The PDK used here is ASAP7 with modified .lib files: the timing, capacitance and power values were changed, while the .lef, .gds and wire RC files are unchanged. All results below are for the modified .lib, and differ from what the original PDK gives.

### src/rtl/instr_pkg.sv
// Shared header layout and loader state encoding for the instruction loader.
package instr_pkg;

    localparam int HDR_BANK_LSB = 0;
    localparam int HDR_BANK_W   = 8;
    localparam int HDR_CNT_LSB  = 8;

    typedef enum logic [1:0] {
        IDLE   = 2'd0,
        SETTLE = 2'd1,
        STREAM = 2'd2,
        DROP   = 2'd3
    } loader_state_e;

endpackage

### src/rtl/instr_loader_if.sv
// Stream-in and buffer-write signals of the instruction loader.
// The slave modport is the loader's view; master is the environment driving it.
interface instr_loader_if #(
    parameter int STREAM_WIDTH = 128,
    parameter int BANK_W       = 2
);
    logic [STREAM_WIDTH-1:0] s_axis_tdata;
    logic                    s_axis_tvalid;
    logic                    s_axis_tlast;
    logic                    s_axis_tready;
    logic [STREAM_WIDTH-1:0] idata_instr;
    logic                    idata_instr_valid;
    logic [BANK_W-1:0]       instr_bank_counter;
    logic                    idata_instr_ready;

    modport slave (
        input  s_axis_tdata, s_axis_tvalid, s_axis_tlast, idata_instr_ready,
        output s_axis_tready, idata_instr, idata_instr_valid, instr_bank_counter
    );

    modport master (
        output s_axis_tdata, s_axis_tvalid, s_axis_tlast, idata_instr_ready,
        input  s_axis_tready, idata_instr, idata_instr_valid, instr_bank_counter
    );
endinterface

### src/rtl/instr_out_stage.sv
// Single-entry valid/ready output register; a load wins over a drain in the same cycle.
module instr_out_stage #(
    parameter int WIDTH = 128
) (
    input  logic             clk,
    input  logic             rst_n,
    input  logic             load,
    input  logic [WIDTH-1:0] load_data,
    input  logic             ready,
    output logic             valid,
    output logic [WIDTH-1:0] data
);

    always_ff @(posedge clk or negedge rst_n) begin
        if (!rst_n) begin
            valid <= 1'b0;
            data  <= '0;
        end else if (load) begin
            valid <= 1'b1;
            data  <= load_data;
        end else if (valid && ready) begin
            valid <= 1'b0;
        end
    end

endmodule

### src/rtl/instr_loader.sv
// Parses header + instruction-beat packets from the host stream and steers the
// instruction beats into one bank of the instruction buffer.
//
// state  | meaning
// IDLE   | waiting for a header; output register must drain first
// SETTLE | one dead cycle so the buffer's ready reflects the new bank
// STREAM | forwarding counted instruction beats to the output register
// DROP   | discarding beats until tlast
module instr_loader
    import instr_pkg::*;
#(
    parameter int STREAM_WIDTH = 128,
    parameter int NUM_BANKS    = 4,
    parameter int CNT_WIDTH    = 16
) (
    input  logic          clk,
    input  logic          rst_n,
    instr_loader_if.slave bus,
    output logic          busy,
    output logic          pkt_done,
    output logic          err_bad_bank,
    output logic          err_len
);

    localparam int BANK_W = (NUM_BANKS > 1) ? $clog2(NUM_BANKS) : 1;

    loader_state_e         state_q, state_d;
    logic [CNT_WIDTH-1:0]  cnt_q, cnt_d;
    logic [BANK_W-1:0]     bank_q, bank_d;
    logic                  pkt_done_d, err_bad_d, err_len_d;
    logic                  load;
    logic                  tready;
    logic                  accept;
    logic                  out_valid;
    logic [HDR_BANK_W-1:0] hdr_bank;
    logic [CNT_WIDTH-1:0]  hdr_cnt;

    assign hdr_bank = bus.s_axis_tdata[HDR_BANK_LSB +: HDR_BANK_W];
    assign hdr_cnt  = bus.s_axis_tdata[HDR_CNT_LSB +: CNT_WIDTH];
    assign accept   = bus.s_axis_tvalid & tready;

    always_comb begin
        state_d    = state_q;
        cnt_d      = cnt_q;
        bank_d     = bank_q;
        pkt_done_d = 1'b0;
        err_bad_d  = 1'b0;
        err_len_d  = 1'b0;
        load       = 1'b0;
        tready     = 1'b0;
        case (state_q)
            IDLE: begin
                tready = !out_valid;
                if (accept) begin
                    if (hdr_bank >= HDR_BANK_W'(NUM_BANKS)) begin
                        err_bad_d = 1'b1;
                        if (!bus.s_axis_tlast) state_d = DROP;
                    end else if (hdr_cnt == '0) begin
                        if (bus.s_axis_tlast) begin
                            pkt_done_d = 1'b1;
                        end else begin
                            err_len_d = 1'b1;
                            state_d   = DROP;
                        end
                    end else if (bus.s_axis_tlast) begin
                        err_len_d = 1'b1;
                    end else begin
                        bank_d  = hdr_bank[BANK_W-1:0];
                        cnt_d   = hdr_cnt;
                        state_d = SETTLE;
                    end
                end
            end
            SETTLE: state_d = STREAM;
            STREAM: begin
                tready = !out_valid || bus.idata_instr_ready;
                if (accept) begin
                    load  = 1'b1;
                    cnt_d = cnt_q - CNT_WIDTH'(1);
                    if (cnt_q == CNT_WIDTH'(1)) begin
                        if (bus.s_axis_tlast) begin
                            pkt_done_d = 1'b1;
                            state_d    = IDLE;
                        end else begin
                            err_len_d = 1'b1;
                            state_d   = DROP;
                        end
                    end else if (bus.s_axis_tlast) begin
                        // short packet: deliver this beat, forget the rest of the count
                        err_len_d = 1'b1;
                        cnt_d     = '0;
                        state_d   = IDLE;
                    end
                end
            end
            DROP: begin
                tready = 1'b1;
                if (accept && bus.s_axis_tlast) state_d = IDLE;
            end
            default: state_d = IDLE;
        endcase
    end

    always_ff @(posedge clk or negedge rst_n) begin
        if (!rst_n) begin
            state_q      <= IDLE;
            cnt_q        <= '0;
            bank_q       <= '0;
            pkt_done     <= 1'b0;
            err_bad_bank <= 1'b0;
            err_len      <= 1'b0;
        end else begin
            state_q      <= state_d;
            cnt_q        <= cnt_d;
            bank_q       <= bank_d;
            pkt_done     <= pkt_done_d;
            err_bad_bank <= err_bad_d;
            err_len      <= err_len_d;
        end
    end

    instr_out_stage #(
        .WIDTH(STREAM_WIDTH)
    ) u_out (
        .clk      (clk),
        .rst_n    (rst_n),
        .load     (load),
        .load_data(bus.s_axis_tdata),
        .ready    (bus.idata_instr_ready),
        .valid    (out_valid),
        .data     (bus.idata_instr)
    );

    assign bus.s_axis_tready      = tready;
    assign bus.idata_instr_valid  = out_valid;
    assign bus.instr_bank_counter = bank_q;
    assign busy                   = (state_q != IDLE) || out_valid;

endmodule

### src/flat_wrapper.sv
// flat-port wrapper written by rule: the top's interface ports become plain ports
module instr_loader_flat import instr_pkg::*;
#(
    parameter int STREAM_WIDTH = 128,
    parameter int NUM_BANKS    = 4,
    parameter int CNT_WIDTH    = 16
)
  (clk, rst_n, busy, pkt_done, err_bad_bank, err_len, bus_s_axis_tdata, bus_s_axis_tvalid, bus_s_axis_tlast, bus_idata_instr_ready, bus_s_axis_tready, bus_idata_instr, bus_idata_instr_valid, bus_instr_bank_counter);
  instr_loader_if #(.STREAM_WIDTH(STREAM_WIDTH), .BANK_W(2)) bus_i ();
  input  logic clk;
  input  logic rst_n;
  output logic busy;
  output logic pkt_done;
  output logic err_bad_bank;
  output logic err_len;
  input wire logic [$bits(bus_i.s_axis_tdata)-1:0] bus_s_axis_tdata;
  input wire logic [$bits(bus_i.s_axis_tvalid)-1:0] bus_s_axis_tvalid;
  input wire logic [$bits(bus_i.s_axis_tlast)-1:0] bus_s_axis_tlast;
  input wire logic [$bits(bus_i.idata_instr_ready)-1:0] bus_idata_instr_ready;
  output wire logic [$bits(bus_i.s_axis_tready)-1:0] bus_s_axis_tready;
  output wire logic [$bits(bus_i.idata_instr)-1:0] bus_idata_instr;
  output wire logic [$bits(bus_i.idata_instr_valid)-1:0] bus_idata_instr_valid;
  output wire logic [$bits(bus_i.instr_bank_counter)-1:0] bus_instr_bank_counter;
  assign bus_i.s_axis_tdata = bus_s_axis_tdata;
  assign bus_i.s_axis_tvalid = bus_s_axis_tvalid;
  assign bus_i.s_axis_tlast = bus_s_axis_tlast;
  assign bus_i.idata_instr_ready = bus_idata_instr_ready;
  assign bus_s_axis_tready = bus_i.s_axis_tready;
  assign bus_idata_instr = bus_i.idata_instr;
  assign bus_idata_instr_valid = bus_i.idata_instr_valid;
  assign bus_instr_bank_counter = bus_i.instr_bank_counter;
  instr_loader #(.STREAM_WIDTH(STREAM_WIDTH), .NUM_BANKS(NUM_BANKS), .CNT_WIDTH(CNT_WIDTH)) u_core (.clk(clk), .rst_n(rst_n), .bus(bus_i), .busy(busy), .pkt_done(pkt_done), .err_bad_bank(err_bad_bank), .err_len(err_len));
endmodule
### config.mk
export PLATFORM = asap7
export DESIGN_NAME = instr_loader_flat
export DESIGN_NICKNAME = d
export VERILOG_FILES = /design/src/rtl/instr_pkg.sv /design/src/rtl/instr_loader_if.sv /design/src/rtl/instr_out_stage.sv /design/src/rtl/instr_loader.sv /design/src/flat_wrapper.sv
export SDC_FILE = /design/constraint.sdc
export NUM_CORES = 1
export LEC_CHECK = 0
export BC_NLDM_LIB_FILES = /design/modified/asap7sc7p5t_AO_RVT_FF_nldm_211120.lib /design/modified/asap7sc7p5t_INVBUF_RVT_FF_nldm_220122.lib /design/modified/asap7sc7p5t_OA_RVT_FF_nldm_211120.lib /design/modified/asap7sc7p5t_SIMPLE_RVT_FF_nldm_211120.lib /design/modified/asap7sc7p5t_SEQ_RVT_FF_nldm_220123.lib
export BUFFER_PORTS_ARGS = -buffer_cell BUFx4_ASAP7_75t_R
export CAP_MARGIN = 20
export CORE_ASPECT_RATIO = 0.9
export CORE_MARGIN = 1.5
export CORE_UTILIZATION = 56
export CORNER = BC
export DETAILED_ROUTE_END_ITERATION = 16
export PLACE_DENSITY = 0.93
export SYNTH_ARGS = -nofsm -noshare
export SYNTH_HDL_FRONTEND = slang
export SYNTH_SLANG_ARGS = --single-unit
### constraint.sdc
# times in ps, capacitances in fF
create_clock -name clk -period 290 [get_ports clk]
set_clock_uncertainty 5 [all_clocks]
set_input_delay 29 -clock clk [delete_from_list [all_inputs] [get_ports clk]]
set_output_delay 29 -clock clk [all_outputs]
set_load 5 [all_outputs]
### asap7_excerpts/config.mk
# Some lines of asap7/config.mk
# A value set with ?= is a default, which the design's own settings replace.
export DONT_USE_CELLS          = *x1p*_ASAP7* *xp*_ASAP7*
export DONT_USE_CELLS          += SDF* ICG*
export MIN_ROUTING_LAYER       ?= M2
export MIN_CLK_ROUTING_LAYER   ?= M4
export MAX_ROUTING_LAYER       ?= M7
### asap7_excerpts/tech.lef
# Some lines of asap7/lef/asap7_tech_1x_201209.lef
LAYER M1
  TYPE ROUTING ;
  DIRECTION VERTICAL ;
  PITCH 0.036 ;
  WIDTH 0.018 ;
END M1
LAYER M2
  TYPE ROUTING ;
  DIRECTION HORIZONTAL ;
  WIDTH 0.018 ;
  PITCH 0.045 0.036 ;
END M2
LAYER M3
  TYPE ROUTING ;
  DIRECTION VERTICAL ;
  PITCH 0.036 ;
  WIDTH 0.018 ;
END M3
LAYER M4
  TYPE ROUTING ;
  DIRECTION HORIZONTAL ;
  PITCH 0.048 ;
  WIDTH 0.024 ;
END M4
LAYER M5
  TYPE ROUTING ;
  DIRECTION VERTICAL ;
  PITCH 0.048 ;
  WIDTH 0.024 ;
END M5
LAYER M6
  TYPE ROUTING ;
  DIRECTION HORIZONTAL ;
  PITCH 0.064 ;
  WIDTH 0.032 ;
END M6
LAYER M7
  TYPE ROUTING ;
  DIRECTION VERTICAL ;
  PITCH 0.064 ;
  WIDTH 0.032 ;
  TYPE ROUTING ;
  DIRECTION VERTICAL ;
END M7
# Some lines of asap7/lef/asap7sc7p5t_28_R_1x_220121a.lef
SITE asap7sc7p5t
  CLASS CORE ;
  SIZE 0.054 BY 0.270 ;
END asap7sc7p5t
### asap7_excerpts/setRC.tcl
# Some lines of asap7/setRC.tcl
# kohm/um and fF/um, for estimates until the routed wires are extracted.
set_layer_rc -layer M2 -resistance 4.62311E-02 -capacitance 1.84542E-01
set_layer_rc -layer M3 -resistance 3.63251E-02 -capacitance 1.53955E-01
set_layer_rc -layer M4 -resistance 2.03083E-02 -capacitance 1.89434E-01
set_layer_rc -layer M5 -resistance 1.93005E-02 -capacitance 1.71593E-01
set_layer_rc -layer M6 -resistance 1.18619E-02 -capacitance 1.76146E-01
set_layer_rc -layer M7 -resistance 1.25311E-02 -capacitance 1.47030E-01
set_wire_rc -signal -resistance 3.23151E-02 -capacitance 1.73323E-01
set_wire_rc -clock -resistance 5.13971E-02 -capacitance 1.44549E-01
### asap7_excerpts/modified/cells.lib
/* modified .lib (not the original values) */
/* Excerpt of the modified library that the flow read. It holds, for a selection of cell families,
   the type with the most total area after synthesis (run 1). It also covers part of the worst setup
   path after layout (run 1). Some of that path's arcs have their delay table, with only the index
   points near the path's slews and loads. Of an arc's conditions, only those that set its delay on
   the path are kept. Further tables are examples, with their first few index points only. All files
   have the units and conditions of the first. Other cells, attributes and tables are omitted. */
/* /design/modified/asap7sc7p5t_AO_RVT_FF_nldm_211120.lib (modified) */
library (asap7sc7p5t_AO_RVT_FF_nldm_211120) {
  delay_model : table_lookup;
  capacitive_load_unit (1,ff);
  leakage_power_unit : "1pW";
  time_unit : "1ps";
  voltage_unit : "1V";
  nom_voltage : 0.77;
  lu_table_template (delay_template_7x7_x1) {
    variable_1 : input_net_transition;
    variable_2 : total_output_net_capacitance;
  }
  power_lut_template (power_template_7x7_x1) {
    variable_1 : input_transition_time;
    variable_2 : total_output_net_capacitance;
  }
  cell (AO21x1_ASAP7_75t_R) {
    area : 0.08748;
    leakage_power () {
      value : 42.6479;
    }
    pin (Y) {
      direction : output;
      function : "(A1 * A2) + (B)";
      max_capacitance : 46.08;
      timing () {
        related_pin : "A1";
        timing_sense : positive_unate;
        timing_type : combinational;
        cell_rise (delay_template_7x7_x1) {
          index_1 ("5, 10, 20");
          index_2 ("0.72, 1.44, 2.88");
          values ( \
            "7.75246, 9.18263, 11.7443", \
            "8.30447, 9.73696, 12.2952", \
            "9.21841, 10.6771, 13.2626" \
          );
        }
      }
      internal_power () {
        related_pin : "B";
        when : "(!A1 * !A2)";
        rise_power (power_template_7x7_x1) {
          index_1 ("5, 10");
          index_2 ("0.72, 1.44");
          values ( \
            "0.0971591, 0.10173", \
            "0.092494, 0.0962551" \
          );
        }
      }
    }
    pin (A1) {
      direction : input;
      capacitance : 0.576607;
    }
    pin (A2) {
      direction : input;
      capacitance : 0.589781;
    }
    pin (B) {
      direction : input;
      capacitance : 0.590051;
    }
  }
}
/* /design/modified/asap7sc7p5t_INVBUF_RVT_FF_nldm_220122.lib (modified) */
library (asap7sc7p5t_INVBUF_RVT_FF_nldm_211120) {
  lu_table_template (delay_template_7x7_x1) {
    variable_1 : input_net_transition;
    variable_2 : total_output_net_capacitance;
  }
  cell (BUFx2_ASAP7_75t_R) {
    area : 0.0729;
    leakage_power () {
      value : 64.3642;
    }
    pin (Y) {
      direction : output;
      function : "A";
      max_capacitance : 92.16;
      timing () {
        related_pin : "A";
        timing_sense : positive_unate;
        timing_type : combinational;
        cell_rise (delay_template_7x7_x1) {
          index_1 ("5, 10, 20");
          index_2 ("1.44, 2.88, 5.76");
          values ( \
            "13.218, 15.6002, 19.8243", \
            "14.8063, 17.1824, 21.4091", \
            "17.6209, 19.9822, 24.1982" \
          );
        }
      }
    }
    pin (A) {
      direction : input;
      capacitance : 0.519338;
    }
  }
  cell (INVx1_ASAP7_75t_R) {
    area : 0.04374;
    leakage_power () {
      value : 12.7203;
    }
    pin (Y) {
      direction : output;
      function : "!A";
      max_capacitance : 46.08;
      timing () {
        related_pin : "A";
        timing_sense : negative_unate;
        timing_type : combinational;
        cell_rise (delay_template_7x7_x1) {
          index_1 ("40, 80");
          index_2 ("2.88, 5.76");
          values ( \
            "13.5076, 19.2834", \
            "18.1824, 25.9581" \
          );
        }
      }
    }
    pin (A) {
      direction : input;
      capacitance : 0.526461;
    }
  }
}
/* /design/modified/asap7sc7p5t_OA_RVT_FF_nldm_211120.lib (modified) */
library (asap7sc7p5t_OA_RVT_FF_nldm_211120) {
  lu_table_template (delay_template_7x7_x1) {
    variable_1 : input_net_transition;
    variable_2 : total_output_net_capacitance;
  }
  cell (OA21x2_ASAP7_75t_R) {
    area : 0.10206;
    leakage_power () {
      value : 66.3001;
    }
    pin (Y) {
      direction : output;
      function : "(A1 * B) + (A2 * B)";
      max_capacitance : 92.16;
      timing () {
        related_pin : "B";
        timing_sense : positive_unate;
        timing_type : combinational;
        when : "(A1 * A2)";
        cell_fall (delay_template_7x7_x1) {
          index_1 ("20, 40, 80, 160");
          index_2 ("1.44, 2.88");
          values ( \
            "20.6312, 23.1457", \
            "26.1059, 28.7297", \
            "33.7242, 36.555", \
            "44.1792, 47.3401" \
          );
        }
      }
    }
    pin (A1) {
      direction : input;
      capacitance : 0.451401;
    }
    pin (A2) {
      direction : input;
      capacitance : 0.473398;
    }
    pin (B) {
      direction : input;
      capacitance : 0.464514;
    }
  }
  cell (OA31x2_ASAP7_75t_R) {
    area : 0.2187;
    pin (Y) {
      direction : output;
      function : "(A1 * B1) + (A2 * B1) + (A3 * B1)";
      max_capacitance : 92.16;
      timing () {
        related_pin : "A2";
        timing_sense : positive_unate;
        timing_type : combinational;
        cell_rise (delay_template_7x7_x1) {
          index_1 ("20, 40, 80");
          index_2 ("2.88, 5.76");
          values ( \
            "31.71, 37.2024", \
            "37.7009, 43.234", \
            "45.9946, 51.5748" \
          );
        }
      }
    }
    pin (A1) {
      direction : input;
      capacitance : 0.713107;
    }
    pin (A2) {
      direction : input;
      capacitance : 0.716251;
    }
    pin (A3) {
      direction : input;
      capacitance : 0.845844;
    }
    pin (B1) {
      direction : input;
      capacitance : 0.406;
    }
  }
  cell (OAI22x1_ASAP7_75t_R) {
    area : 0.1458;
    pin (Y) {
      direction : output;
      function : "(!A1 * !A2) + (!B1 * !B2)";
      max_capacitance : 46.08;
      timing () {
        related_pin : "B1";
        timing_sense : negative_unate;
        timing_type : combinational;
        when : "(A1 * A2 * !B2)";
        cell_rise (delay_template_7x7_x1) {
          index_1 ("10, 20");
          index_2 ("0.72, 1.44");
          values ( \
            "12.3048, 14.5598", \
            "14.7407, 17.2384" \
          );
        }
      }
    }
    pin (A1) {
      direction : input;
      capacitance : 0.874277;
    }
    pin (A2) {
      direction : input;
      capacitance : 0.974689;
    }
    pin (B1) {
      direction : input;
      capacitance : 0.806205;
    }
    pin (B2) {
      direction : input;
      capacitance : 0.91196;
    }
  }
}
/* /design/modified/asap7sc7p5t_SIMPLE_RVT_FF_nldm_211120.lib (modified) */
library (asap7sc7p5t_SIMPLE_RVT_FF_nldm_250407) {
  lu_table_template (delay_template_7x7) {
    variable_1 : input_net_transition;
    variable_2 : total_output_net_capacitance;
  }
  power_lut_template (power_template_7x7) {
    variable_1 : input_transition_time;
    variable_2 : total_output_net_capacitance;
  }
  cell (AND2x2_ASAP7_75t_R) {
    area : 0.08748;
    cell_leakage_power : 62.1449;
    leakage_power () {
      value : 62.1449;
    }
    pin (Y) {
      direction : output;
      function : "(A * B)";
      max_capacitance : 92.16;
      timing () {
        related_pin : "A";
        timing_sense : positive_unate;
        timing_type : combinational;
        cell_rise (delay_template_7x7) {
          index_1 ("5, 10");
          index_2 ("1.44, 2.88");
          values ( \
            "10.1153, 11.8473", \
            "10.7904, 12.5208" \
          );
        }
      }
      internal_power () {
        related_pin : "B";
        rise_power (power_template_7x7) {
          index_1 ("5, 10");
          index_2 ("1.44, 2.88");
          values ( \
            "0.502402, 0.519179", \
            "0.494806, 0.50947" \
          );
        }
      }
    }
    pin (A) {
      direction : input;
      capacitance : 0.497664;
    }
    pin (B) {
      direction : input;
      capacitance : 0.50777;
    }
  }
  cell (NAND2x1_ASAP7_75t_R) {
    area : 0.08748;
    cell_leakage_power : 59.8787;
    leakage_power () {
      value : 59.8787;
    }
    pin (Y) {
      direction : output;
      function : "(!A) + (!B)";
      max_capacitance : 46.08;
    }
    pin (A) {
      direction : input;
      capacitance : 1.15451;
    }
    pin (B) {
      direction : input;
      capacitance : 1.15619;
    }
  }
  cell (NAND2x2_ASAP7_75t_R) {
    area : 0.1458;
    pin (Y) {
      direction : output;
      function : "(!A) + (!B)";
      max_capacitance : 92.16;
      timing () {
        related_pin : "A";
        timing_sense : negative_unate;
        timing_type : combinational;
        cell_fall (delay_template_7x7) {
          index_1 ("40, 80, 160, 320");
          index_2 ("11.52, 23.04");
          values ( \
            "14.7887, 22.9153", \
            "17.9505, 27.3004", \
            "21.8445, 33.5258", \
            "25.481, 40.9237" \
          );
        }
      }
    }
    pin (A) {
      direction : input;
      capacitance : 2.24603;
    }
    pin (B) {
      direction : input;
      capacitance : 2.37728;
    }
  }
  cell (NOR2x1_ASAP7_75t_R) {
    area : 0.08748;
    cell_leakage_power : 27.5237;
    leakage_power () {
      value : 27.5237;
    }
    pin (Y) {
      direction : output;
      function : "(!A * !B)";
      max_capacitance : 46.08;
      timing () {
        related_pin : "A";
        timing_sense : negative_unate;
        timing_type : combinational;
        cell_rise (delay_template_7x7) {
          index_1 ("5, 10, 20");
          index_2 ("0.72, 1.44");
          values ( \
            "4.53052, 5.7919", \
            "5.3443, 6.64594", \
            "6.39271, 7.94462" \
          );
        }
      }
    }
    pin (A) {
      direction : input;
      capacitance : 0.926024;
    }
    pin (B) {
      direction : input;
      capacitance : 0.938561;
    }
  }
  cell (OR2x2_ASAP7_75t_R) {
    area : 0.08748;
    pin (Y) {
      direction : output;
      function : "(A) + (B)";
      max_capacitance : 92.16;
      timing () {
        related_pin : "B";
        timing_sense : positive_unate;
        timing_type : combinational;
        cell_rise (delay_template_7x7) {
          index_1 ("5, 10, 20");
          index_2 ("11.52, 23.04, 46.08, 92.16");
          values ( \
            "26.6781, 41.345, 70.55, 128.902", \
            "28.1486, 42.8136, 72.0372, 130.386", \
            "30.8142, 45.494, 74.694, 133.044" \
          );
        }
      }
    }
    pin (A) {
      direction : input;
      capacitance : 0.459295;
    }
    pin (B) {
      direction : input;
      capacitance : 0.457634;
    }
  }
  cell (OR4x1_ASAP7_75t_R) {
    area : 0.10206;
    cell_leakage_power : 27.9989;
    leakage_power () {
      value : 27.9989;
    }
    pin (Y) {
      direction : output;
      function : "(A) + (B) + (C) + (D)";
      max_capacitance : 46.08;
    }
    pin (A) {
      direction : input;
      capacitance : 0.525544;
    }
    pin (B) {
      direction : input;
      capacitance : 0.490916;
    }
    pin (C) {
      direction : input;
      capacitance : 0.489867;
    }
    pin (D) {
      direction : input;
      capacitance : 0.504354;
    }
  }
  cell (TIEHIx1_ASAP7_75t_R) {
    area : 0.04374;
    cell_leakage_power : 0.501611;
    leakage_power () {
      value : 0.501611;
    }
    pin (H) {
      direction : output;
      function : "1";
    }
  }
}
/* /design/modified/asap7sc7p5t_SEQ_RVT_FF_nldm_220123.lib (modified) */
library (asap7sc7p5t_SEQ_RVT_FF_nldm_220123) {
  lu_table_template (delay_template_7x7) {
    variable_1 : input_net_transition;
    variable_2 : total_output_net_capacitance;
  }
  power_lut_template (passive_power_template_7x1) {
    variable_1 : input_transition_time;
  }
  cell (DFFASRHQNx1_ASAP7_75t_R) {
    area : 0.37908;
    leakage_power () {
      value : 106.776;
    }
    pin (QN) {
      direction : output;
      function : "IQN";
      max_capacitance : 46.08;
      timing () {
        related_pin : "CLK";
        timing_sense : non_unate;
        timing_type : rising_edge;
        cell_fall (delay_template_7x7) {
          index_1 ("10, 20, 40");
          index_2 ("5.76, 11.52");
          values ( \
            "45.1814, 57.2989", \
            "47.3694, 59.4848", \
            "50.6028, 62.7256" \
          );
        }
      }
    }
    pin (CLK) {
      direction : input;
      capacitance : 0.452837;
      internal_power () {
        when : "(!D * !RESETN * !SETN * !QN)";
        rise_power (passive_power_template_7x1) {
          index_1 ("5, 10, 20");
          values ( \
            "0.344535, 0.33955, 0.334721" \
          );
        }
      }
    }
    pin (D) {
      direction : input;
      capacitance : 0.561086;
    }
    pin (RESETN) {
      direction : input;
      capacitance : 0.722618;
    }
    pin (SETN) {
      direction : input;
      capacitance : 1.04801;
    }
    ff (IQN,IQNN) {
      clear : "!SETN";
      clocked_on : "CLK";
      next_state : "!D";
      preset : "!RESETN";
    }
  }
}
# results with the modified .lib
Word level (Yosys, flattened, before mapping)
Cells that the tools add are included.
{"block": "totals", "out_inout_bits": 136, "regBits": 152, "in_bits": 133, "word_cells": 80}
{"block": "classes", "mux": 41, "n_reduce_logical": 13, "n_bitwise": 4, "order_cmp": 1, "n_addsub": 1, "n_eq_ne": 12}
{"operator": "two-way mux 16 bit", "count": 7}
{"operator": "case mux 16 bit (2 select lines)", "count": 1}
{"operator": "two-way mux 2 bit", "count": 10}
{"operator": "two-way mux 1 bit", "count": 19}
{"operator": "== test 16 x 1 -> 1 bit (second input constant)", "count": 1}
{"operator": "logical NOT 16 bit", "count": 1}
{"operator": "subtractor 16 x 1 -> 16 bit (second input constant)", "count": 1}
{"operator": "AND reduction 5 bit", "count": 2}
{"operator": "greater-or-equal comparator 8 x 3 -> 1 bit (second input constant)", "count": 1}
{"operator": "case mux 2 bit (4 select lines)", "count": 1}
{"operator": "!= test 2 x 1 -> 1 bit (second input constant)", "count": 3}
{"operator": "!= test 2 bit (second input constant)", "count": 3}
{"operator": "AND reduction 6 bit", "count": 1}
{"operator": "nonzero test 2 bit", "count": 3}
{"operator": "== test 2 bit (second input constant)", "count": 2}
{"operator": "!= test 4 x 2 -> 1 bit (second input constant)", "count": 1}
{"operator": "case mux 1 bit (2 select lines)", "count": 2}
{"operator": "!= test 3 x 2 -> 1 bit (second input constant)", "count": 1}
{"operator": "NOT 1 bit", "count": 3}
{"operator": "case mux 1 bit (3 select lines)", "count": 1}
{"operator": "== test 2 x 1 -> 1 bit (second input constant)", "count": 1}
{"operator": "logical AND 1 bit", "count": 2}
{"operator": "logical NOT 2 bit", "count": 1}
{"operator": "logical OR 1 bit", "count": 2}
{"operator": "other kinds (2)", "count": 2}

Longest topological paths before layout
Gate-level depths: netlist (run 1).
{"block": "logic_depth", "ltp_word": 7, "depth_mapped": 8, "mapped_depth_nobuf": 6}

Cells and area by module
From an unflattened synthesis (run 1), not the netlist that was laid out.
{"block": "hier_totals", "hier_cells": 724, "area_unflattened_um2": 103.912}
{"mod": "instr_out_stage", "cells_each": 546, "seq_area_each_um2": 48.901, "area_each_um2": 80.511, "instances": 1}
{"mod": "instr_loader", "cells_each": 178, "seq_area_each_um2": 8.719, "area_each_um2": 23.401, "instances": 1}

Worst setup path after synthesis (run 1)
Ideal clock, no wire load.
{"block": "synth_path", "path_type": "input -> register", "startpoint": "in bus_s_axis_tdata[4]", "endpoint": "reg u_core.bank_q[0], in the netlist u_core.bus.instr_bank_counter[0]", "stages": 6, "setup_slack_ps": 116.5, "arrival_time_ps": 157.0, "path_buffers": 0, "required_ps": 273.5, "setup_time_ps": 11.5, "cell_sequence": "OR4x1 > OR3x1 > AO21x2 > OR5x1 > NAND2x1 > OA21x2"}
{"block": "synth_between", "elab_chain_len": 3}
{"item": "start: declaration", "line": "flat_wrapper.sv:16", "text": "input wire logic [$bits(bus_i.s_axis_tdata)-1:0] bus_s_axis_tdata;"}
{"item": "greater-or-equal comparator 8 x 3 -> 1 bit", "line": "instr_loader.sv:55", "text": "if (hdr_bank >= HDR_BANK_W'(NUM_BANKS)) begin"}
{"item": "NOT 1 bit (no source line)"}
{"item": "AND reduction 5 bit (no source line)"}
{"item": "end signal: assignment", "line": "instr_loader.sv:115", "text": "bank_q <= bank_d;"}
{"item": "end: declaration", "line": "instr_loader.sv:29", "text": "logic [BANK_W-1:0] bank_q, bank_d;"}
Every way passes these cells.
A chain may end at the register's enable or synchronous reset.

Worst setup path in the final report (run 1)
{"block": "layout_path", "startpoint": "reg u_core.state_q[0]", "endpoint": "reg u_core.cnt_q[7]"}
{"block": "layout_between", "elab_chain_len": 5, "elab_cells_between_ends": 13, "classes_between": "eq/ne: 7; mux: 2; bitwise: 1; reduce/logical: 3"}
{"item": "start: declaration", "line": "instr_loader.sv:27", "text": "loader_state_e state_q, state_d;"}
{"item": "start signal: assignment", "line": "instr_loader.sv:113", "text": "state_q <= state_d;"}
{"item": "== test 2 bit or logical NOT 2 bit (tied branches)", "line": "instr_loader.sv:51", "text": "case (state_q)"}
{"item": "case mux 1 bit (3 select lines)", "line": "instr_loader.sv:51"}
{"item": "AND 1 bit", "line": "instr_loader.sv:40", "text": "assign accept = bus.s_axis_tvalid & tready;"}
{"item": "!= test 2 x 1 -> 1 bit (no source line)"}
{"item": "AND reduction 6 bit (no source line)"}
{"item": "end signal: assignment", "line": "instr_loader.sv:114", "text": "cnt_q <= cnt_d;"}
{"item": "end: declaration", "line": "instr_loader.sv:28", "text": "logic [CNT_WIDTH-1:0] cnt_q, cnt_d;"}
Several ways; a longest one is shown, not always the timed one.

The excerpt's cells in the synthesized netlist (run 1)
{"cell": "DFFASRHQNx1", "count": 152, "area_um2": 57.620}
{"cell": "AO21x1", "count": 143, "area_um2": 12.510}
{"cell": "AND2x2", "count": 133, "area_um2": 11.635}
{"cell": "INVx1", "count": 144, "area_um2": 6.299}
{"cell": "BUFx2", "count": 33, "area_um2": 2.406}
{"cell": "OA21x2", "count": 12, "area_um2": 1.225}
{"cell": "OAI22x1", "count": 7, "area_um2": 1.021}
{"cell": "NAND2x1", "count": 10, "area_um2": 0.875}
{"cell": "NOR2x1", "count": 6, "area_um2": 0.525}
{"cell": "OR4x1", "count": 4, "area_um2": 0.408}
{"cell": "OA31x2", "count": 1, "area_um2": 0.219}
{"cell": "NAND2x2", "count": 1, "area_um2": 0.146}
{"cell": "OR2x2", "count": 1, "area_um2": 0.087}
{"cell": "TIEHIx1", "count": 1, "area_um2": 0.044}
{"cell": "other types (24)", "count": 70, "area_um2": 8.384}
{"cell": "total", "count": 718, "area_um2": 103.401}

Cell delays on the worst setup path of the routed design (run 1)
With extracted wires. A load is pins plus wire; the timer also models wire resistance, so a delay can differ from the table's value at that load.
{"block": "layout_path_start", "path_type": "register -> register", "launch_clk_at_ps": 62.0}
{"cell": "DFFASRHQNx1", "pins": "CLK->QN", "edges": "rise->fall", "wire_delay_in_ps": 0.0, "input_transition_ps": 12.5, "output_load_fF": 7.95, "cell_delay_ps": 50.0}
{"cell": "INVx1", "pins": "A->Y", "edges": "fall->rise", "wire_delay_in_ps": 0.6, "input_transition_ps": 41.6, "output_load_fF": 4.40, "cell_delay_ps": 16.6}
{"cell": "OA31x2", "pins": "A2->Y", "edges": "rise->rise", "wire_delay_in_ps": 0.3, "input_transition_ps": 22.9, "output_load_fF": 3.13, "cell_delay_ps": 33.0}
{"cell": "OR2x2", "pins": "B->Y", "edges": "rise->rise", "wire_delay_in_ps": 0.2, "input_transition_ps": 18.3, "output_load_fF": 31.40, "cell_delay_ps": 46.9}
{"cell": "NAND2x2", "pins": "A->Y", "edges": "rise->fall", "wire_delay_in_ps": 3.3, "input_transition_ps": 103.9, "output_load_fF": 20.34, "cell_delay_ps": 23.5}
{"cell": "OA21x2", "pins": "B->Y", "edges": "fall->fall", "wire_delay_in_ps": 5.7, "input_transition_ps": 49.2, "output_load_fF": 1.21, "cell_delay_ps": 27.4}
{"cell": "OAI22x1", "pins": "B1->Y", "edges": "fall->rise", "wire_delay_in_ps": 0.1, "input_transition_ps": 10.5, "output_load_fF": 0.69, "cell_delay_ps": 12.3}
{"block": "layout_capture", "arrival_time_ps": 282.1, "required_ps": 333.9, "setup_slack_ps": 51.8}

# results with the modified .lib
==> flow_metrics.env, run 1 <==
export IMPL_status="finished clean"
export IMPL_leakage_uw=0.05469
export IMPL_numCtsBuffers=17
export IMPL_slew_violations=0
export IMPL_critical_path_max_fanout=34
export IMPL_grt_pass1_wl_mm=5.632
export IMPL_die_w_microns=17.32
export IMPL_vias_per_cell=6.975
export IMPL_cts_tree="done"
export IMPL_yosys_area_share_simple_pct=15.82
export IMPL_core_sq_um=181.6
export IMPL_clk_path_buf_depth=2
export IMPL_hpwl_mm=2.012
export IMPL_postCtsSetupRepairBufs=0
export IMPL_hold_path_class="in2reg"
export IMPL_hold_path_depth=4
export IMPL_reg2reg_depth=6
export IMPL_syn_cell_area_sq_um=103.4
export IMPL_pin_count=269
export IMPL_drive_gt1_share_pct=52.30
export IMPL_antennaDiodeCount=0
export IMPL_r2r_slack_ps=52
export IMPL_vdd_drop_max_mv=10.41
export IMPL_rsz0062_at_grt="no"
export IMPL_fill_cells=544
export IMPL_powerDensity_nw_per_um2=31390
export IMPL_hold_start="bus_s_axis_tdata[2]"
export IMPL_synth_seq_cells=152
export IMPL_clk_latency_ps=62
export IMPL_maxSlewHeadroom_pct=63.64
export IMPL_h_tree_depth=4
export IMPL_drt_wirelength_per_cell_microns=2.676
export IMPL_clock_sinks=152
export IMPL_max_freq_ghz=4.198
export IMPL_yosysSeqAreaShare_pct=55.72
export IMPL_r2r_start="u_core.state_q[0]"
export IMPL_firstDrtPassIters=4
export IMPL_die_y_microns=15.89
export IMPL_synthAdderAreaFrac_pct=0
export IMPL_r2r_end="u_core.cnt_q[7]"
export IMPL_syn_avg_cell_area_sq_um=0.1440
export IMPL_hold_slack_ps=2.255
export IMPL_synth_comb_area_leader="compound AO/OA/AOI/OAI gates"
export IMPL_rows=47
export IMPL_syn_to_final_growth_pct=59.73
export IMPL_drt_iter0_markers=282
export IMPL_cap_violations=0
export IMPL_drtAntennaViolNets=0
export IMPL_synth_cell_types=38
export IMPL_place_congestion=0.5845
export IMPL_drc=0
export IMPL_crit_path_end_kind="register"
export IMPL_cts_clk_slew_worst_paths_ps=13
export IMPL_crit_required_ps=334
export IMPL_period_minus_slack_ps=238.2
export IMPL_grt_max_degree=45
export IMPL_crit_type="reg2reg"
export IMPL_die_area_sq_um=275.3
export IMPL_path_cells="INVx1 -> OA31x2 -> OR2x2 -> NAND2x2 -> OA21x2 -> OAI22x1"
export IMPL_critPathArrivalTime_ps=282
export IMPL_synth_xor_area_share_pct=0
export IMPL_synth_compound_area_share_pct=19.15
export IMPL_vias=10497
export IMPL_initial_utilization_pct=56.94
export IMPL_slowest_delay_ps=50
export IMPL_start_kind="register"
export IMPL_grt_pass1_vias=9693
export IMPL_gr_total_overflow=0
export IMPL_setup_viol=0
export IMPL_hold_viol_final=0
export IMPL_syn_inst=718
export IMPL_worstMarginPinSlew_ps=116.4
export IMPL_critPathSlowestCell="DFFASRHQNx1"
export IMPL_grt_use_total_pct=16.56
export IMPL_routed_wl_mm=4.027
export IMPL_layout_nets=1531
export IMPL_async_flop_share_pct=100.0
export IMPL_tns_ps=0
export IMPL_ys_warn_count=1
export IMPL_cts_root_buf="BUFx4"
export IMPL_io_buffers=268
export IMPL_finalCritPeriodShare_pct=82.15
export IMPL_synth_top_flop_cell="DFFASRHQNx1"
export IMPL_worstHoldEndpoint="u_core.u_out.data[2]"
## how the worst max path moves through the flow
stage	start	end	slack [ps]	cells after the start
floorplan	bus_s_axis_tdata[4]	u_core.bus.instr_bank_counter[0]	117	6
global placement	u_core.state_q[0]	u_core.cnt_q[8]	67	6
detailed placement	u_core.state_q[0]	u_core.cnt_q[14]	65	6
CTS	u_core.state_q[0]	u_core.cnt_q[14]	60	6
global route	u_core.state_q[0]	u_core.cnt_q[8]	42	6
finish	u_core.state_q[0]	u_core.cnt_q[7]	52	6
## power by group
| group | switching [uW] | internal (uW) |
|---|---|---|
| Sequential | 178 | 1360 |
| Combinational | 1560 | 1240 |
| Clock | 343 | 505 |
## critical path, delay by kind of cell (launching register included)
| kind | cells | cell delay (ps) |
|---|---|---|
| simple gates | 2 | 70 |
| compound gates | 3 | 73 |
| flops | 1 | 50 |
| buf+inv | 1 | 17 |
## metrics by stage
step	power [uW]	cells	instance area [sq um]	util (%)	worst slack (ps)
6_report	5185	1505	165.2	90.95	51.78
3_5_place_dp	4103	1200	138.0	75.97	64.96
5_1_grt	5273	1505	165.2	90.95	42.08
3_3_place_gp	4069	1200	138.0	75.97	67.19
4_1_cts	5012	1479	163.3	89.91	59.65
2_1_floorplan	3288	869	110.0	-	116.5
## logic make-up (layout without fill, tap and decap cells)
| family | after synthesis | after routing |
|---|---|---|
| buf+inv | 184 | 726 |
| simple gates | 181 | 181 |
| compound gates | 200 | 200 |
| other cells | 1 | 152 |
| flops | 152 | 152 |
## cell type report
class / count / area, sq um / area share (%)
clock buffer: 22 / 4.724 / 2.860
timing repair buffer: 550 / 48.39 / 29.30
tap: 94 / 2.741 / 1.660
multi-input combinational: 381 / 36.16 / 21.89
tie: 152 / 6.648 / 4.025
sequential: 152 / 57.62 / 34.89
inverter: 144 / 6.299 / 3.814
clock inverter: 10 / 2.581 / 1.563
## flip-flops by register name, summed over array words and instances (netlist names)
signal	flops
u_core.u_out.valid	1
u_core.cnt_q	16
u_core.pkt_done	1
u_core.state_q	2
u_core.bus.instr_bank_counter	2
u_core.err_bad_bank	1
u_core.err_len	1
u_core.u_out.data	128
## synth_stat cells (all sizes together) (6+ instances only)
master / n / area share [%]
OAI22: 7 / 0.99
AOI21: 9 / 1.0
AND4: 7 / 0.71
INV: 144 / 6.1
BUF: 40 / 3.2
AO21: 144 / 12
DFFASRHQN: 152 / 56
NOR2: 6 / 0.51
OA21: 12 / 1.2
AO32: 7 / 0.79
AND2: 134 / 11
AND3: 10 / 0.85
NAND2: 11 / 0.99
OR4: 6 / 0.62
## layout by cell type (no fill, tap or decap), types with 2 or more instances in the layout
master	count
CKINVDCx5p33	4
AND2x2	133
CKINVDCx6p67	2
OR3x1	3
AO32x1	7
TIEHIx1	152
AND4x1	6
AOI22x1	4
BUFx2	274
BUFx16f	4
AO21x1	143
AO22x1	5
OR4x1	4
NOR2x1	6
DFFASRHQNx1	152
BUFx3	3
OA21x2	12
NAND2x1	10
INVx1	144
OAI22x1	7
BUFx6f	6
OAI21x1	5
OR4x2	2
AND3x1	10
BUFx10	16
AOI21x1	9
BUFx4	269
INVx4	2
## what timing repair did
item,CTS,global route
hold buffers,247,26
endpoints found under the hold margin,201,22
resized for setup,0,0
## layer usage
metal | wire (microns) | GRT usage [%] | vias up
M2 | 1038 | 32.08 | 5402
M5 | 262 | 5.436 | 0
M6 | 0 | 0 | 0
M3 | 2047 | 36.59 | 1380
M1 | - | - | 3472
M7 | 0 | 0 | -
M4 | 677 | 6.639 | 243
Power figures use the tool's default switching activity.
==> run 2: changes to the inputs <==
CORE_UTILIZATION = 52   (was 56)
PLACE_DENSITY = 0.88   (was 0.93)
clock period = 240 ps   (was 290 ps; I/O delays follow)
# results with the modified .lib
==> run 2 against run 1 <==
Against the previous run:
- count of clock-buffer cells in the layout decreased by 1
- utilization decreased by 7.1 points
- wire length decreased by 16%
- non-clock buffer count unchanged
- worst setup slack got worse by 27 ps
==> flow_metrics.env, run 2 (synthesis results as in run 1) <==
export IMPL_status="finished clean"
export IMPL_powerDensity_nw_per_um2=37040
export IMPL_largest_register_ffs=128
export IMPL_tns_ps=0
export IMPL_period_minus_slack_ps=215.2
export IMPL_die_w_microns=17.86
export IMPL_multiInputGateArea_sq_um=36.16
export IMPL_slowest_delay_ps=50
export IMPL_slew_violations=0
export IMPL_die_y_microns=16.38
export IMPL_top_register="u_core.u_out.data"
export IMPL_cap_violations=0
export IMPL_hold_path_depth=5
export IMPL_fill_cells=677
export IMPL_reg2reg_depth=5
export IMPL_pin_count=269
export IMPL_crit_required_ps=284
export IMPL_max_freq_ghz=4.646
export IMPL_postCtsSetupRepairBufs=0
export IMPL_die_area_sq_um=292.6
export IMPL_drt_iter0_markers=228
export IMPL_clk_latency_ps=62
export IMPL_cts_clk_slew_worst_paths_ps=15
export IMPL_grt_pass1_vias=9272
export IMPL_antennaDiodeCount=0
export IMPL_path_cells="INVx1 -> OA31x2 -> OR2x2 -> BUFx6f -> AO21x1"
export IMPL_reg_largest_list="u_core.u_out.data (128), u_core.cnt_q (16)"
export IMPL_gr_total_overflow=0
export IMPL_critical_path_max_fanout=52
export IMPL_firstDrtPassIters=6
export IMPL_critPathSlowestCell="DFFASRHQNx1"
export IMPL_grt_use_total_pct=13.70
export IMPL_path_buf_inv=2
export IMPL_path_depth=5
export IMPL_core_sq_um=196.5
export IMPL_place_congestion=0.5484
export IMPL_setup_viol=0
export IMPL_leakage_uw=0.05460
export IMPL_drtAntennaViolNets=0
export IMPL_critPathArrivalTime_ps=260
export IMPL_m2_length_microns=957
export IMPL_routed_wl_mm=3.394
export IMPL_vias=9786
export IMPL_rows=49
export IMPL_grt_pass1_wl_mm=5.079
export IMPL_maxSlewHeadroom_pct=70.68
export IMPL_syn_to_final_growth_pct=59.32
export IMPL_drc=0
export IMPL_crit_type="reg2reg"
export IMPL_numCtsBuffers=17
export IMPL_cts_root_buf="BUFx4"
export IMPL_clock_sinks=152
export IMPL_h_tree_depth=4
export IMPL_most_common_layout_cells="BUFx2, BUFx4, DFFASRHQNx1, TIEHIx1, INVx1"
export IMPL_layout_nets=1531
export IMPL_ff_latch_area_sq_um=57.62
export IMPL_final_common_cell="BUFx2"
export IMPL_grt_max_degree=61
export IMPL_finalCritPeriodShare_pct=89.68
export IMPL_vias_per_cell=6.485
export IMPL_cp_top_family="flip-flops"
export IMPL_hold_path_class="in2reg"
export IMPL_layout_cells_non_filler=1509
export IMPL_worstMarginPinSlew_ps=93.82
export IMPL_hpwl_mm=1.999
export IMPL_r2r_slack_ps=25
export IMPL_start_kind="register"
export IMPL_crit_path_end_kind="register"
export IMPL_dr_wl_m4_microns=519
export IMPL_initial_utilization_pct=52.63
export IMPL_io_buffers=268
export IMPL_drt_wirelength_per_cell_microns=2.249
export IMPL_vdd_drop_max_mv=12.37
export IMPL_place_inst=1207
export IMPL_hold_viol_final=0
export IMPL_wl_m3_mm=1.732
export IMPL_clk_path_buf_depth=2
export IMPL_cts_tree="done"
export IMPL_drive_gt1_share_pct=52.30
export IMPL_rsz0062_at_grt="no"
-- run 2: timing repair --
item | in CTS | in global routing
hold buffers | 249 | 21
resized for setup | 0 | 0
endpoints found under the hold margin | 207 | 70
-- run 2: power breakdown --
| part | leakage (uW) | switching, uW | total (uW) | internal, uW |
|---|---|---|---|---|
| logic | 0.0414 | 1800 | 3300 | 1500 |
| registers | 0.00972 | 189 | 1830 | 1640 |
| clock network | 0.00353 | 399 | 974 | 575 |
| total | 0.0546 | 2380 | 6100 | 3720 |
-- run 2: per-stage QoR --
stage	instance area, sq um	hold WS [ps]	utilization (%)	worst slack, ps	total power (uW)
floorplan	110.0	5.815	-	66.87	3973
global placement	138.4	26.70	70.44	40.61	4921
detailed placement	138.4	26.73	70.44	37.48	4956
CTS	163.2	-18.89	83.07	31.96	6013
global route	164.7	0.1378	83.85	21.69	6244
finish	164.7	3.355	83.85	24.77	6102
-- run 2: area by class of cell --
cell class,instances,share of cell area [%]
Clock buffer,21,2.673
Clock inverter,11,1.372
Inverter,144,3.823
Multi-Input combinational cell,381,21.95
Sequential cell,152,34.98
Tap cell,98,1.735
Tie cell,152,4.036
Timing Repair Buffer,550,29.44
-- run 2: final timing paths --
kind / start / end
worst max register to register: u_core.state_q[0] / u_core.u_out.data[109]
worst max-delay path: u_core.state_q[0] / u_core.u_out.data[109]
worst min register to register: u_core.u_out.data[123] / u_core.u_out.data[123]
min in group asynchronous: rst_n / u_core.u_out.data[92]
max in group asynchronous: rst_n / u_core.err_len
worst min-delay path: bus_s_axis_tdata[124] / u_core.u_out.data[124]
-- run 2: metal layers --
metal | global-route usage [%] | part of all wire (%) | vias up
M4 | 5.725 | 15 | 189
M2 | 27.36 | 28 | 5121
M3 | 29.34 | 51 | 1004
M5 | 4.605 | 5.4 | 0
M6 | 0 | 0 | 0
M7 | 0 | 0 | -
M1 | - | - | 3472
-- run 2: worst min-delay path, delay by kind of cell --
family / cells / cell delay, ps
AOI/OAI and AO/OA: 1 / 7
and+or+nand+nor: 1 / 9
buffers and inverters: 3 / 41
==> run 3: changes to the inputs <==
BUFFER_PORTS_ARGS = -buffer_cell BUFx2_ASAP7_75t_R   (was -buffer_cell BUFx4_ASAP7_75t_R)
# results with the modified .lib
==> run 3 against run 2 <==
Against the previous run:
- wire length is 13% higher
- critical path type unchanged
- largest cell class unchanged
- largest power group unchanged
- worst setup slack worse by 14 ps
- maximum frequency is 6.2% lower
- highest routed layer unchanged
==> flow_metrics.env, run 3 (synthesis results as in run 1) <==
export IMPL_syn_to_final_growth_pct=59.22
export IMPL_rsz0062_at_grt="no"
export IMPL_grt_pass1_vias=9172
export IMPL_initial_utilization_pct=52.63
export IMPL_cts_tree="done"
export IMPL_crit_type="reg2reg"
export IMPL_largest_register_ffs=128
export IMPL_place_congestion=0.5465
export IMPL_dr_wl_m4_microns=615
export IMPL_grt_pass1_wl_mm=4.969
export IMPL_layout_nets=1631
export IMPL_core_sq_um=196.5
export IMPL_critical_path_max_fanout=84
export IMPL_crit_path_end_kind="register"
export IMPL_max_freq_ghz=4.357
export IMPL_vias_per_cell=6.722
export IMPL_top_register="u_core.u_out.data"
export IMPL_r2r_slack_ps=10
export IMPL_antennaDiodeCount=0
export IMPL_grt_use_total_pct=13.45
export IMPL_maxUsedRoutingLayer="M5"
export IMPL_cap_violations=0
export IMPL_numCtsBuffers=17
export IMPL_most_common_layout_cells="BUFx2, DFFASRHQNx1, TIEHIx1"
export IMPL_drive_gt1_share_pct=55.46
export IMPL_grt_max_degree=85
export IMPL_tns_ps=0
export IMPL_cts_hold_buffers=249
export IMPL_setup_viol=0
export IMPL_clk_latency_ps=62
export IMPL_slew_violations=0
export IMPL_vias=10816
export IMPL_drt_wirelength_per_cell_microns=2.386
export IMPL_reg_largest_list="u_core.u_out.data (128), u_core.cnt_q (16)"
export IMPL_die_w_microns=17.86
export IMPL_cts_clk_slew_worst_paths_ps=14
export IMPL_wl_m3_mm=1.980
export IMPL_finalInstanceArea_sq_um=164.6
export IMPL_rows=49
export IMPL_status="finished clean"
export IMPL_clk_path_buf_depth=2
export IMPL_vdd_drop_max_mv=11.66
export IMPL_maxSlewHeadroom_pct=58.02
export IMPL_hold_viol_final=0
export IMPL_routed_wl_mm=3.839
export IMPL_pin_count=269
export IMPL_critPathArrivalTime_ps=282
export IMPL_post_cts_resize_count=0
export IMPL_firstDrtPassIters=5
export IMPL_drc=0
export IMPL_period_minus_slack_ps=229.5
export IMPL_worstMarginPinSlew_ps=134.3
export IMPL_clock_sinks=152
export IMPL_die_area_sq_um=292.6
export IMPL_crit_required_ps=293
export IMPL_m2_length_mm=1.014
export IMPL_drtAntennaViolNets=0
export IMPL_hpwl_mm=1.927
export IMPL_leakage_uw=0.05248
export IMPL_postPlaceCellArea_sq_um=130.4
export IMPL_h_tree_depth=4
export IMPL_hold_path_class="in2reg"
export IMPL_cts_root_buf="BUFx4"
export IMPL_die_y_microns=16.38
export IMPL_final_common_cell="BUFx2"
export IMPL_worst_slack_ps=10.48
export IMPL_io_buffers=268
export IMPL_place_ws_ps=47.43
export IMPL_start_kind="register"
export IMPL_postCtsSetupRepairBufs=0
export IMPL_drt_iter0_markers=229
export IMPL_powerDensity_nw_per_um2=36490
export IMPL_total_power_uw=6007
export IMPL_finalCritPeriodShare_pct=95.63
export IMPL_hold_slack_ps=1.336
export IMPL_gr_total_overflow=0
## run 3: metrics by stage
stage / instances / utilization (%)
finish: 1609 / 83.80
global route: 1609 / 83.80
CTS: 1484 / 79.16
detailed placement: 1203 / 66.38
global placement: 1203 / 66.38
floorplan: 869 / -
## run 3: final timing paths
| check | startpoint | to | depth (start not counted) |
|---|---|---|---|
| setup / recovery | u_core.state_q[0] | u_core.u_out.data[58] | 7 |
| hold / removal | bus_s_axis_tdata[92] | u_core.u_out.data[92] | 5 |
| max in group asynchronous | rst_n | u_core.u_out.data[4] | 4 |
| setup reg to reg | u_core.state_q[0] | u_core.u_out.data[58] | 7 |
| hold reg to reg | u_core.u_out.data[11] | u_core.u_out.data[11] | 2 |
| min in group asynchronous | rst_n | u_core.u_out.data[13] | 4 |
## run 3: layer usage
metal | global-route usage [%] | vias to the layer above
M7 | 0 | -
M6 | 0 | 0
M5 | 4.841 | 0
M4 | 5.236 | 205
M3 | 28.60 | 1367
M2 | 27.16 | 5572
M1 | - | 3672
## run 3: where the power goes
| group | leakage (uW) | switching [uW] | internal (uW) | total [uW] |
|---|---|---|---|---|
| clock network | 0.00307 | 414 | 493 | 907 |
| logic | 0.0397 | 1890 | 1360 | 3250 |
| registers | 0.00972 | 204 | 1640 | 1850 |
| total | 0.0525 | 2510 | 3500 | 6010 |
## run 3: worst max-delay path, stage by stage, from the launching register on
cell         delay, ps
DFFASRHQNx1         50
INVx1               16
OA31x2              32
NOR2x1               8
BUFx6f              24
AND2x2              25
BUFx2               14
AO21x1              10
## run 3: area by class of cell
class,instances,area [sq um]
clock buffer,18,3.543
clock inverter,14,3.412
fill,633,31.83
inverter,144,6.299
multi-input combinational,381,36.16
sequential,152,57.62
tap,98,2.858
tie,152,6.648
timing repair buffer,650,48.10
